==> src/rtl/uart_rx_byte_fifo.sv <==
// uart_rx_byte_fifo
//
// Byte FIFO placed directly after the RS232 core's Avalon-ST receive source.
// Received bytes, with their framing/parity error flag, are buffered and
// presented to a bursty consumer through an Avalon-ST source with full
// ready/valid backpressure. The block also reports the fill level, an
// almost-full warning and a saturating count of received error bytes.
//
// Build option:
//   UART_RX_FIFO_ERR_DROP_EN  when defined, error beats are handshaken and
//                             counted but not stored; out_error is tied to 0.
//                             When undefined, error beats are stored and
//                             emerge in order with out_error=1.
//
// Parameters:
//   DEPTH        entries, power of two, 4..256
//   ALMOST_FULL  almost_full threshold, 1..DEPTH
//
// Ports:
//   clk_clk        in   sole clock, rising edge
//   reset_reset_n  in   asynchronous active-low reset
//   in_data        in   [7:0] received byte
//   in_error       in   error flag for in_data
//   in_valid       in   in_data/in_error valid
//   in_ready       out  FIFO can accept (not full)
//   out_data       out  [7:0] head byte
//   out_error      out  head error flag
//   out_valid      out  FIFO non-empty
//   out_ready      in   consumer accepts head
//   clear          in   synchronous flush of pointers, count and err_count
//   fill_level     out  [AW:0] stored entries
//   almost_full    out  fill_level >= ALMOST_FULL
//   err_count      out  [7:0] accepted error beats, saturating at 255

module uart_rx_byte_fifo #(
    parameter int DEPTH       = 16,
    parameter int ALMOST_FULL = 12
) (
    input  logic                     clk_clk,
    input  logic                     reset_reset_n,
    input  logic [7:0]               in_data,
    input  logic                     in_error,
    input  logic                     in_valid,
    output logic                     in_ready,
    output logic [7:0]               out_data,
    output logic                     out_error,
    output logic                     out_valid,
    input  logic                     out_ready,
    input  logic                     clear,
    output logic [$clog2(DEPTH):0]   fill_level,
    output logic                     almost_full,
    output logic [7:0]               err_count
);

    localparam int AW = $clog2(DEPTH);
    localparam logic [AW:0] FULL_LVL = (AW+1)'(DEPTH);
    localparam logic [AW:0] AF_LVL   = (AW+1)'(ALMOST_FULL);

`ifdef UART_RX_FIFO_ERR_DROP_EN
    // Error beats never reach storage, so only the data byte is kept.
    localparam int MW = 8;
`else
    localparam int MW = 9;
`endif

    logic [MW-1:0] mem [DEPTH];

    logic [AW-1:0] wr_ptr_reg;
    logic [AW-1:0] rd_ptr_reg;
    logic [AW:0]   count_reg;
    logic [7:0]    err_count_reg;

    logic accept;
    logic consume;
    logic store;
    logic full;

    // Status flags come straight from the registered count, so in_ready has
    // no combinational path from out_ready.
    assign full      = (count_reg == FULL_LVL);
    assign in_ready  = !full;
    assign out_valid = (count_reg != '0);

    assign accept  = in_valid && in_ready;
    assign consume = out_valid && out_ready;

`ifdef UART_RX_FIFO_ERR_DROP_EN
    // Error beats complete the handshake but are discarded.
    assign store     = accept && !in_error;
    assign out_data  = mem[rd_ptr_reg];
    assign out_error = 1'b0;
`else
    assign store     = accept;
    assign out_data  = mem[rd_ptr_reg][7:0];
    assign out_error = mem[rd_ptr_reg][8];
`endif

    assign fill_level  = count_reg;
    assign almost_full = (count_reg >= AF_LVL);
    assign err_count   = err_count_reg;

    // Storage is not reset; only the pointers/count define what is valid.
    always_ff @(posedge clk_clk) begin
        if (store && !clear) begin
`ifdef UART_RX_FIFO_ERR_DROP_EN
            mem[wr_ptr_reg] <= in_data;
`else
            mem[wr_ptr_reg] <= {in_error, in_data};
`endif
        end
    end

    always_ff @(posedge clk_clk or negedge reset_reset_n) begin
        if (!reset_reset_n) begin
            wr_ptr_reg    <= '0;
            rd_ptr_reg    <= '0;
            count_reg     <= '0;
            err_count_reg <= '0;
        end else if (clear) begin
            // Flush wins over any transfer in the same cycle.
            wr_ptr_reg    <= '0;
            rd_ptr_reg    <= '0;
            count_reg     <= '0;
            err_count_reg <= '0;
        end else begin
            // Pointers wrap naturally because DEPTH is a power of two.
            if (store) begin
                wr_ptr_reg <= wr_ptr_reg + 1'b1;
            end
            if (consume) begin
                rd_ptr_reg <= rd_ptr_reg + 1'b1;
            end
            case ({store, consume})
                2'b10:   count_reg <= count_reg + 1'b1;
                2'b01:   count_reg <= count_reg - 1'b1;
                default: count_reg <= count_reg;
            endcase
            // Dropped error beats are still counted.
            if (accept && in_error && (err_count_reg != 8'hFF)) begin
                err_count_reg <= err_count_reg + 1'b1;
            end
        end
    end

endmodule

==> config.mk <==
export PLATFORM = ihp-sg13g2
export DESIGN_NAME = uart_rx_byte_fifo
export DESIGN_NICKNAME = d
export VERILOG_FILES = /design/src/rtl/uart_rx_byte_fifo.sv
export SDC_FILE = /design/constraint.sdc
export NUM_CORES = 1
export LEC_CHECK = 0
export ABC_AREA = 1
export BUFFER_PORTS_ARGS = -buffer_cell sg13g2_buf_2
export CORE_ASPECT_RATIO = 1.25
export CORE_MARGIN = 20
export CORE_UTILIZATION = 65
export CTS_CLUSTER_SIZE = 6
export DETAILED_ROUTE_END_ITERATION = 12
export PLACE_DENSITY = 0.93
export SLEW_MARGIN = 20
export SYNTH_ARGS = -nofsm -noshare
export SYNTH_HDL_FRONTEND = slang
export SYNTH_SLANG_ARGS = --single-unit
==> constraint.sdc <==
create_clock -name clk_clk -period 2.32 [get_ports clk_clk]
set_input_delay 0.116 -clock clk_clk [delete_from_list [all_inputs] [get_ports clk_clk]]
set_output_delay 0.116 -clock clk_clk [all_outputs]
set_load 0.005 [all_outputs]
==> flow_summary_export.csv, run 1 <==
group,metric,value,unit
timing,min_period,2.011,ns
critical_path,cp.arrival,1.90,ns
placed_design,pre_cts_slack,0.6569,ns
synthesis,avgSynthCellArea,16.20,um^2
route,ant_nets,0,
critical_path,crit_fanout,7,
grt,grt_antenna_before_repair,0,
placed_design,placed_area,0.01576,mm^2
critical_path,crit_cells,10,
route,vias,7448,
floorplan,die_h,207.7,um
power,p_int,6.627,mW
clock_tree,clk_path_buf_depth,3,
layout,insertedDiodeCount,0,
layout,multi_input_area,0.005414,mm^2
floorplan,rows,43,
critical_path,slowest_delay,0.24,ns
timing,final.period_utilization,0.8668,
clock_tree,cts_root_buf,"buf_8",
critical_path,criticalPathCategory,"flop to primary output",
layout,seq_area,0.008083,mm^2
timing,hold_viol_final,0,
timing,clock.fmax,497.2,MHz
route,drt-metal2-wl,15420,um
clock_tree,htreeDepth,5,
route,detail_route.wl_per_cell,26.71,um
floorplan,boundaryPins,39,
clock_tree,cts.sink_count,165,
grt,grt_max_degree,17,
power,p_clk_frac,0.358,
timing,holdWs,0.03888,ns
layout,largest_register_ffs,144,
timing,worstMarginPinSlew,0.3940,ns
floorplan,core-area,0.02177,mm^2
route,drc,0,
power,peakVddDrop,6110,uV
worst_hold_path,min_delay_path_depth,3,
grt,gr-total-overflow,0,
synthesis,yosysWarnings,1,
floorplan,dieArea,0.03618,mm^2
layout,final_common_cell,"nand2_1",
placed_design,dp_hpwl,20660,um
timing,drv_fanout,1,
critical_path,rrSetupSlack,0.57,ns
status,status,"complete, but fails checks",
synthesis,netlist-cell-type-count,30,
power,p_seq_frac,0.511,
layout,drive_gt1_frac,0.09614,
clock_tree,insertion_delay,0.37,ns
floorplan,tap_cells,0,
critical_path,worstSetupEndpointType,"primary output",
route,drtPass1Iterations,5,
critical_path,path_cells,"nand2_1, inv_1, buf_1, buf_1, buf_1, a221oi_1, nor2_1, o21ai_1, nand2_1, buf_2",
critical_path,crit_buf_inv,5,
timing,skew,0.004340,ns
power,leakage,410.0,nW
synthesis,synth-seq-cells,165,
clock_tree,cts_resized,0,
layout,fin_nets,1176,
placed_design,place.gp.congestion,0.5067,
critical_path,reg2reg_from,"fill_level[0]$_DFFE_PN0P_",
floorplan,die_w,174.2,um
power,power.switching,1.731,mW
critical_path,reg2reg_depth,10,
floorplan,start_util,0.6721,
clock_tree,path_clk_slew,0.03,ns
timing,setup_viol,0,
power,p_per_area,479.3,mW/mm^2
synthesis,synth_flop_cell,"dfrbpq_1",
timing,rsz0062_at_grt,"no",
critical_path,crit_start,"rd_ptr_reg[0]$_DFFE_PN0P_",
synthesis,netlist_area,0.01463,mm^2
worst_hold_path,min-delay-start,"in_data[3]",
worst_hold_path,hp-class,"input pin to flop",
critical_path,crit_family,"buffers and inverters",
timing,finalSetupTns,0,ns
timing,report.final.slew_viol_count,0,
layout,layout_common_cells,"nand2_1 (194), dfrbpq_1 (165), o21ai_1 (155), tiehi (144), buf_1 (84)",
layout,syn_to_final_growth,19.21,%
route,wirelength,31120,um
power,sw_frac_of_total,0.2071,
timing,relSlewSlack,0.8429,
status,violations,"fanout limit",
route,route.metal3.wl,11920,um
clock_tree,cts_tree,"built",
layout,post-route-util,0.8012,
critical_path,worstSetupStartpointType,"flop",
power,pwr-share-comb,0.130,
grt,grt_first_pass_wirelength,48130,um
critical_path,crit_slowest_cell,"dfrbpq_1",
placed_design,io_buffers,38,
critical_path,required,2.20,ns
synthesis,synthCells,903,
grt,grt_use_total,0.1164,
grt,grt_pass1_vias,7000,
route,drtIter0Drc,659,
critical_path,critPathMostFrequentCell,"buf_1",
layout,nFillCells,758,
route,wl_metal4,3706,um
layout,design_area,0.01744,mm^2
job,drv_cap,0,
synthesis,seq_area_frac_synth,0.5525,
timing,worst_slack,0.3089,ns
clock_tree,cts_buffers,49,
route,drt-vias-per-instance,6.393,
path summary, 6_finish.rpt:
check	to
max in group asynchronous	rd_ptr_reg[0]$_DFFE_PN0P_
setup reg to reg	mem[13][7]$_DFFE_PP_
hold reg to reg	mem[9][8]$_DFFE_PP_
setup / recovery	out_data[6]
hold / removal	mem[14][3]$_DFFE_PP_
min in group asynchronous	fill_level[4]$_DFFE_PN0P_
cell families after synthesis:
| group | count (synthesis) | share of synthesized area |
|---|---|---|
| muxes | 2 | 0.002481 |
| other | 1 | 0.0004961 |
| DFF | 165 | 0.5525 |
| AOI/OAI and AO/OA | 228 | 0.1472 |
| xor gates and xnor gates | 2 | 0.001984 |
| buffers and inverters | 112 | 0.07690 |
| and+or+nand+nor | 393 | 0.2184 |
final cells by class:
type                    instances  area share
clock buffers                  49     0.08625
flip-flops and latches        165      0.4635
clock inverters                 5    0.001561
tie cells                     144     0.05993
multi-input cells             625      0.3104
repair buffers                133     0.06419
inverters                      44     0.01415
power by group through the flow:
stage          combinational [mW]  sequential [mW]  clock, mW
4_1_cts                      1.07             4.27       2.99
3_3_place_gp                0.995             4.29          0
2_1_floorplan               0.720             4.26          0
6_report                     1.09             4.27       2.99
3_5_place_dp                 1.02             4.30          0
5_1_grt                      1.21             4.29       3.12
what timing repair did:
item,in CTS,in global routing
hold buffers,9,0
endpoints found under the hold margin,17,0
setup buffers,0,0
per-layer routing:
layer | GRT usage | vias to the layer above | share of wire
Metal5 | 0 | - | 0.0022
Metal2 | 0.3227 | 3416 | 0.50
Metal4 | 0.01478 | 17 | 0.12
Metal1 | - | 3505 | -
Metal3 | 0.1532 | 510 | 0.38
worst min-delay path, cell delays in order:
cell	delay (ns)
buf_2	0.06
inv_1	0.11
a21oi_1	0.09
per-stage QoR:
step                total power, mW  std cells
finish                        8.358       1165
global route                  8.611       1165
CTS                           8.329       1165
detailed placement            5.316       1102
global placement              5.284       1102
floorplan                     4.978       1046
Yosys cell counts, types with 3 or more instances:
| library cell | instances | share of area |
|---|---|---|
| nand2_1 | 194 | 0.096 |
| dfrbpq_1 | 165 | 0.55 |
| o21ai_1 | 155 | 0.096 |
| nand3_1 | 60 | 0.037 |
| nand2b_1 | 56 | 0.035 |
| a21oi_1 | 47 | 0.029 |
| nor2_1 | 41 | 0.020 |
| inv_1 | 40 | 0.015 |
| buf_1 | 33 | 0.016 |
| buf_8 | 18 | 0.029 |
| a22oi_1 | 15 | 0.011 |
| nor3_1 | 12 | 0.0074 |
| buf_4 | 11 | 0.011 |
| a221oi_1 | 8 | 0.0079 |
| nor2_2 | 7 | 0.0052 |
| buf_2 | 6 | 0.0037 |
| nand2_2 | 6 | 0.0045 |
| nor2b_1 | 6 | 0.0037 |
| inv_2 | 4 | 0.0020 |
| nor2b_2 | 3 | 0.0026 |
(Power assumes the default switching activity.)
==> run 2, diff against run 1 <==
--- a/config.mk
+++ b/config.mk
@@ -12,7 +12,7 @@
 export CORE_UTILIZATION = 65
 export CTS_CLUSTER_SIZE = 6
 export DETAILED_ROUTE_END_ITERATION = 12
-export PLACE_DENSITY = 0.93
+export PLACE_DENSITY = 0.87
 export SLEW_MARGIN = 20
 export SYNTH_ARGS = -nofsm -noshare
 export SYNTH_HDL_FRONTEND = slang
==> run 2 against run 1 <==
Effect of this change:
- combinational power decreased by 4%
- total power is 0.60% lower
- the run still ends with fanout limit unresolved
- critical endpoint is now out_data[7]
- critical path type unchanged
- worst hold slack lost 0.023 ns
==> flow_summary_export.csv, run 2 (synthesis results as in run 1) <==
group,metric,value,unit
placed_design,io_buffers,38,
clock_tree,cts.sink_count,165,
grt,grt_first_pass_wirelength,45900,um
route,vias,7086,
route,route.metal3.wl,11910,um
layout,insertedDiodeCount,0,
layout,design_area,0.01735,mm^2
status,status,"complete, but fails checks",
route,detail_route.wl_per_cell,25.17,um
floorplan,rows,43,
critical_path,reg2reg_depth,10,
timing,report.final.slew_viol_count,0,
floorplan,boundaryPins,39,
route,drt-metal2-wl,15050,um
route,drtPass1Iterations,5,
clock_tree,clk_path_buf_depth,3,
critical_path,crit_start,"rd_ptr_reg[0]$_DFFE_PN0P_",
worst_hold_path,min_delay_path_depth,3,
layout,layout_common_cells,"nand2_1 (194), dfrbpq_1 (165), o21ai_1 (155), tiehi (144), buf_1 (85)",
floorplan,dieArea,0.03618,mm^2
critical_path,worstSetupStartpointType,"flop",
layout,final_common_cell,"nand2_1",
power,p_per_area,479.0,mW/mm^2
critical_path,worstSetupEndpointType,"primary output",
critical_path,cp.arrival,1.91,ns
clock_tree,htreeDepth,5,
timing,skew,0.01070,ns
critical_path,required,2.20,ns
floorplan,core-area,0.02177,mm^2
job,drv_cap,0,
clock_tree,insertion_delay,0.37,ns
timing,final.period_utilization,0.8739,
route,wirelength,29170,um
worst_hold_path,hp-class,"input pin to flop",
grt,grt_max_degree,17,
critical_path,reg2reg_from,"fill_level[0]$_DFFE_PN0P_",
timing,min_period,2.028,ns
timing,setup_viol,0,
critical_path,crit_family,"buffers and inverters",
clock_tree,cts_buffers,49,
placed_design,place.gp.congestion,0.4937,
timing,clock.fmax,493.2,MHz
floorplan,start_util,0.6721,
clock_tree,cts_tree,"built",
route,ant_nets,0,
worst_hold_path,min-delay-start,"in_data[0]",
clock_tree,cts_resized,0,
route,drc,0,
layout,fin_nets,1170,
critical_path,crit_cells,11,
timing,relSlewSlack,0.8916,
grt,grt_pass1_vias,6775,
critical_path,path_cells,"buf_1, nor2_1, buf_1, buf_1, inv_1, nor2b_1, a221oi_1, nor2_1, nor3_1, nor2_1, buf_2",
clock_tree,path_clk_slew,0.03,ns
timing,rsz0062_at_grt,"no",
grt,grt_use_total,0.1105,
timing,worstMarginPinSlew,0.2719,ns
clock_tree,cts_root_buf,"buf_8",
layout,drive_gt1_frac,0.09491,
timing,drv_fanout,1,
power,leakage,384.4,nW
power,peakVddDrop,7992,uV
floorplan,die_w,174.2,um
layout,syn_to_final_growth,18.58,%
placed_design,dp_hpwl,21120,um
critical_path,slowest_delay,0.24,ns
timing,worst_slack,0.2925,ns
grt,grt_antenna_before_repair,0,
layout,largest_register_ffs,144,
grt,gr-total-overflow,0,
placed_design,pre_cts_slack,0.7007,ns
timing,finalSetupTns,0,ns
critical_path,crit_buf_inv,5,
floorplan,die_h,207.7,um
timing,hold_viol_final,0,
route,drtIter0Drc,417,
floorplan,tap_cells,0,
critical_path,crit_fanout,8,
route,wl_metal4,2149,um
placed_design,placed_area,0.01575,mm^2
critical_path,criticalPathCategory,"flop to primary output",
status,violations,"fanout limit",
critical_path,crit_slowest_cell,"dfrbpq_1",
route,drt-vias-per-instance,6.114,
-- run 2: final timing paths --
path | slack [ns] | end
worst max-delay path | 0.29 | out_data[7]
worst min-delay path | 0.02 | mem[13][0]$_DFFE_PP_
worst max register to register | 0.59 | mem[5][1]$_DFFE_PP_
worst min register to register | 0.29 | mem[4][8]$_DFFE_PP_
max in group asynchronous | 1.66 | wr_ptr_reg[1]$_DFFE_PN0P_
min in group asynchronous | 0.36 | fill_level[1]$_DFFE_PN0P_
-- run 2: repair_timing --
action                    in CTS  in global routing
hold endpoints to repair       7                  1
hold buffers                   3                  1
setup buffers                  0                  0
-- run 2: final cells by class --
| cell class | count | area, um^2 |
|---|---|---|
| clock buffer | 49 | 1504 |
| multi-input combinational | 625 | 5414 |
| clock inverter | 5 | 27.22 |
| inverter | 44 | 246.8 |
| timing repair buffer | 127 | 1027 |
| tie | 144 | 1045 |
| fill | 905 | 4420 |
| sequential | 165 | 8083 |
-- run 2: per-stage QoR --
stage	power, mW	hold WS [ns]	utilization	instances
5_1_grt	8.581	0.03268	0.7969	1159
6_report	8.309	0.01628	0.7969	1159
3_5_place_dp	5.324	0.2796	0.7236	1101
3_3_place_gp	5.289	0.2755	0.7236	1101
4_1_cts	8.305	0.0008173	0.7962	1158
2_1_floorplan	4.978	0.2130	-	1046
-- run 2: per-layer routing --
layer	up-vias	part of all wire	GRT usage
Metal2	3246	0.52	0.2990
Metal1	3494	-	-
Metal5	-	0.0019	0
Metal3	337	0.41	0.1575
Metal4	9	0.074	0.004968
-- run 2: report_power, final --
group	switching (mW)	internal, mW
sequential	0.107	4.17
combinational	0.646	0.405
clock	0.935	2.05
total	1.69	6.62
-- run 2: worst reg2reg max path, stage by stage, from the launching register on --
cell      delay [ns]
dfrbpq_1        0.27
nor2_2          0.08
nand3_1         0.08
nand2_2         0.13
nor2_2          0.11
inv_2           0.06
nor3_2          0.16
nand2_1         0.22
buf_1           0.19
buf_1           0.17
o21ai_1         0.12
==> run 3, diff against run 2 <==
--- a/config.mk
+++ b/config.mk
@@ -9,10 +9,10 @@
 export BUFFER_PORTS_ARGS = -buffer_cell sg13g2_buf_2
 export CORE_ASPECT_RATIO = 1.25
 export CORE_MARGIN = 20
-export CORE_UTILIZATION = 65
+export CORE_UTILIZATION = 55
 export CTS_CLUSTER_SIZE = 6
 export DETAILED_ROUTE_END_ITERATION = 12
-export PLACE_DENSITY = 0.87
+export PLACE_DENSITY = 0.78
 export SLEW_MARGIN = 20
 export SYNTH_ARGS = -nofsm -noshare
 export SYNTH_HDL_FRONTEND = slang
==> constraint.sdc (replaced) <==
create_clock -name clk_clk -period 1.75 [get_ports clk_clk]
set_input_delay 0.0875 -clock clk_clk [delete_from_list [all_inputs] [get_ports clk_clk]]
set_output_delay 0.0875 -clock clk_clk [all_outputs]
set_load 0.005 [all_outputs]
==> run 3 against run 2 <==
Effect of this change:
- the flow still finishes with violations (fanout limit)
- critical path depth is 1 lower
- worst hold slack worse by 0.0021 ns
- final area is 1.8% higher
- wire length is 3.4% lower
- critical path type unchanged
- largest power group unchanged
- highest routed layer unchanged
==> flow_summary_export.csv, run 3 (synthesis results as in run 1) <==
group,metric,value,unit
critical_path,worstSetupStartpointType,"flop",
grt,grt_first_pass_wirelength,44440,um
placed_design,io_buffers,38,
timing,rsz0062_at_grt,"no",
route,drt-metal2-wl,15030,um
timing,relSlewSlack,0.8785,
critical_path,path_cells,"inv_2, nor2_2, buf_4, buf_2, buf_1, a22oi_1, nand3_1, nand3_1, nand2_1, buf_2",
clock_tree,cts_tree,"built",
power,power.switching,2.252,mW
clock_tree,insertion_delay,0.37,ns
clock_tree,cts_root_buf,"buf_8",
route,highest_layer,"Metal5",
power,leakage,623.4,nW
timing,worst_slack,0.1116,ns
timing,finalSetupTns,0,ns
grt,grt_max_degree,17,
power,p_clk_frac,0.357,
route,route.metal3.wl,11770,um
critical_path,worstSetupEndpointType,"primary output",
critical_path,criticalPathCategory,"flop to primary output",
route,wl_metal4,1365,um
route,drtIter0Drc,407,
power,p_int,8.864,mW
power,pwr-share-comb,0.134,
route,ant_nets,0,
layout,drive_gt1_frac,0.1124,
worst_hold_path,hp-class,"input pin to flop",
timing,clock.fmax,610.4,MHz
layout,largest_register_ffs,144,
critical_path,rrSetupSlack,0.19,ns
grt,grt_antenna_before_repair,0,
floorplan,start_util,0.5662,
layout,layout_common_cells,"nand2_1 (194), dfrbpq_1 (164), o21ai_1 (155), tiehi (144), buf_1 (77)",
timing,min_period,1.638,ns
power,p_seq_frac,0.509,
clock_tree,cts.sink_count,165,
timing,drv_fanout,1,
floorplan,die_w,185.9,um
power,sw_frac_of_total,0.2026,
timing,report.final.slew_viol_count,0,
layout,final_common_cell,"nand2_1",
status,violations,"fanout limit",
floorplan,rows,47,
grt,gr-total-overflow,0,
critical_path,cp.arrival,1.55,ns
grt,grt_pass1_vias,6832,
timing,skew,0.01026,ns
floorplan,dieArea,0.04133,mm^2
layout,syn_to_final_growth,20.71,%
critical_path,required,1.66,ns
power,peakVddDrop,13390,uV
route,drc,0,
clock_tree,path_clk_slew,0.03,ns
timing,setup_viol,0,
power,power.total,11.12,mW
critical_path,slowest_delay,0.21,ns
timing,final.period_utilization,0.9362,
timing,worstMarginPinSlew,0.3046,ns
layout,insertedDiodeCount,0,
layout,post-route-util,0.6834,
route,vias,6873,
placed_design,pre_cts_slack,0.2178,ns
route,drtPass1Iterations,5,
critical_path,crit_slowest_cell,"dfrbpq_1",
grt,grt_use_total,0.09409,
floorplan,die_h,222.3,um
route,drt-vias-per-instance,5.854,
timing,hold_viol_final,0,
power,p_per_area,629.5,mW/mm^2
timing,holdWs,0.01415,ns
floorplan,boundaryPins,39,
layout,fin_nets,1185,
clock_tree,clk_path_buf_depth,3,
critical_path,crit_fanout,8,
status,status,"complete, but fails checks",
job,drv_cap,0,
route,detail_route.wl_per_cell,24.00,um
clock_tree,htreeDepth,5,
placed_design,place.gp.congestion,0.4855,
placed_design,dp_hpwl,20720,um
route,wirelength,28180,um
floorplan,core-area,0.02584,mm^2
clock_tree,cts_buffers,49,
floorplan,tap_cells,0,
## run 3: cell types whose count changed in the layout (fill, tap and decap cells not counted), sizes merged
cell / delta
buf: +10
dlygate4sd3: +5
## run 3: final timing paths
kind / to / startpoint / depth (start not counted)
max reg2reg: mem[8][7]$_DFFE_PP_ / fill_level[0]$_DFFE_PN0P_ / 9
max in group asynchronous: rd_ptr_reg[1]$_DFFE_PN0P_ / reset_reset_n / 3
min reg2reg: mem[5][3]$_DFFE_PP_ / mem[5][3]$_DFFE_PP_ / 2
min in group asynchronous: err_count[6]$_DFFE_PN0P_ / reset_reset_n / 2
min: mem[12][4]$_DFFE_PP_ / in_data[4] / 3
max: out_data[1] / rd_ptr_reg[1]$_DFFE_PN0P_ / 10
## run 3: power groups by stage
stage               clock [mW]  combinational, mW  sequential, mW
finish                    3.97               1.49            5.66
global route              4.16               1.67            5.68
CTS                       4.00               1.44            5.65
detailed placement           0               1.40            5.69
global placement             0               1.38            5.69
floorplan                    0              0.955            5.64
## run 3: repair_timing
action,4_1_cts,5_1_grt
hold endpoints to repair,21,0
hold buffers,9,0
pin swaps,0,2
resized for setup,6,12
setup buffers,0,1
setup endpoints to repair,6,9
## run 3: area by class of cell
type	instances	area, um^2
fill	1217	8179
clock buffer	49	1504
inverter	44	254.0
tie	144	1045
sequential	165	8085
clock inverter	5	27.22
multi-input combinational	625	5418
timing repair buffer	142	1326
## run 3: layer usage
layer   vias to the layer above  GRT usage
Metal5                        -          0
Metal4                        3   0.002944
Metal3                      215     0.1410
Metal2                     3127     0.2441
Metal1                     3528          -
## run 3: critical path, delay by kind of cell (launching register included)
| kind | cells | cell delay, ns |
|---|---|---|
| flops | 1 | 0.21 |
| buf+inv | 5 | 0.59 |
| simple gates | 4 | 0.31 |
| compound gates | 1 | 0.08 |
## run 3: per-stage QoR
stage               cell area (um^2)  instances
finish                         17660       1174
global route                   17660       1174
CTS                            17590       1173
detailed placement             15890       1110
global placement               15890       1110
floorplan                      15670       1046
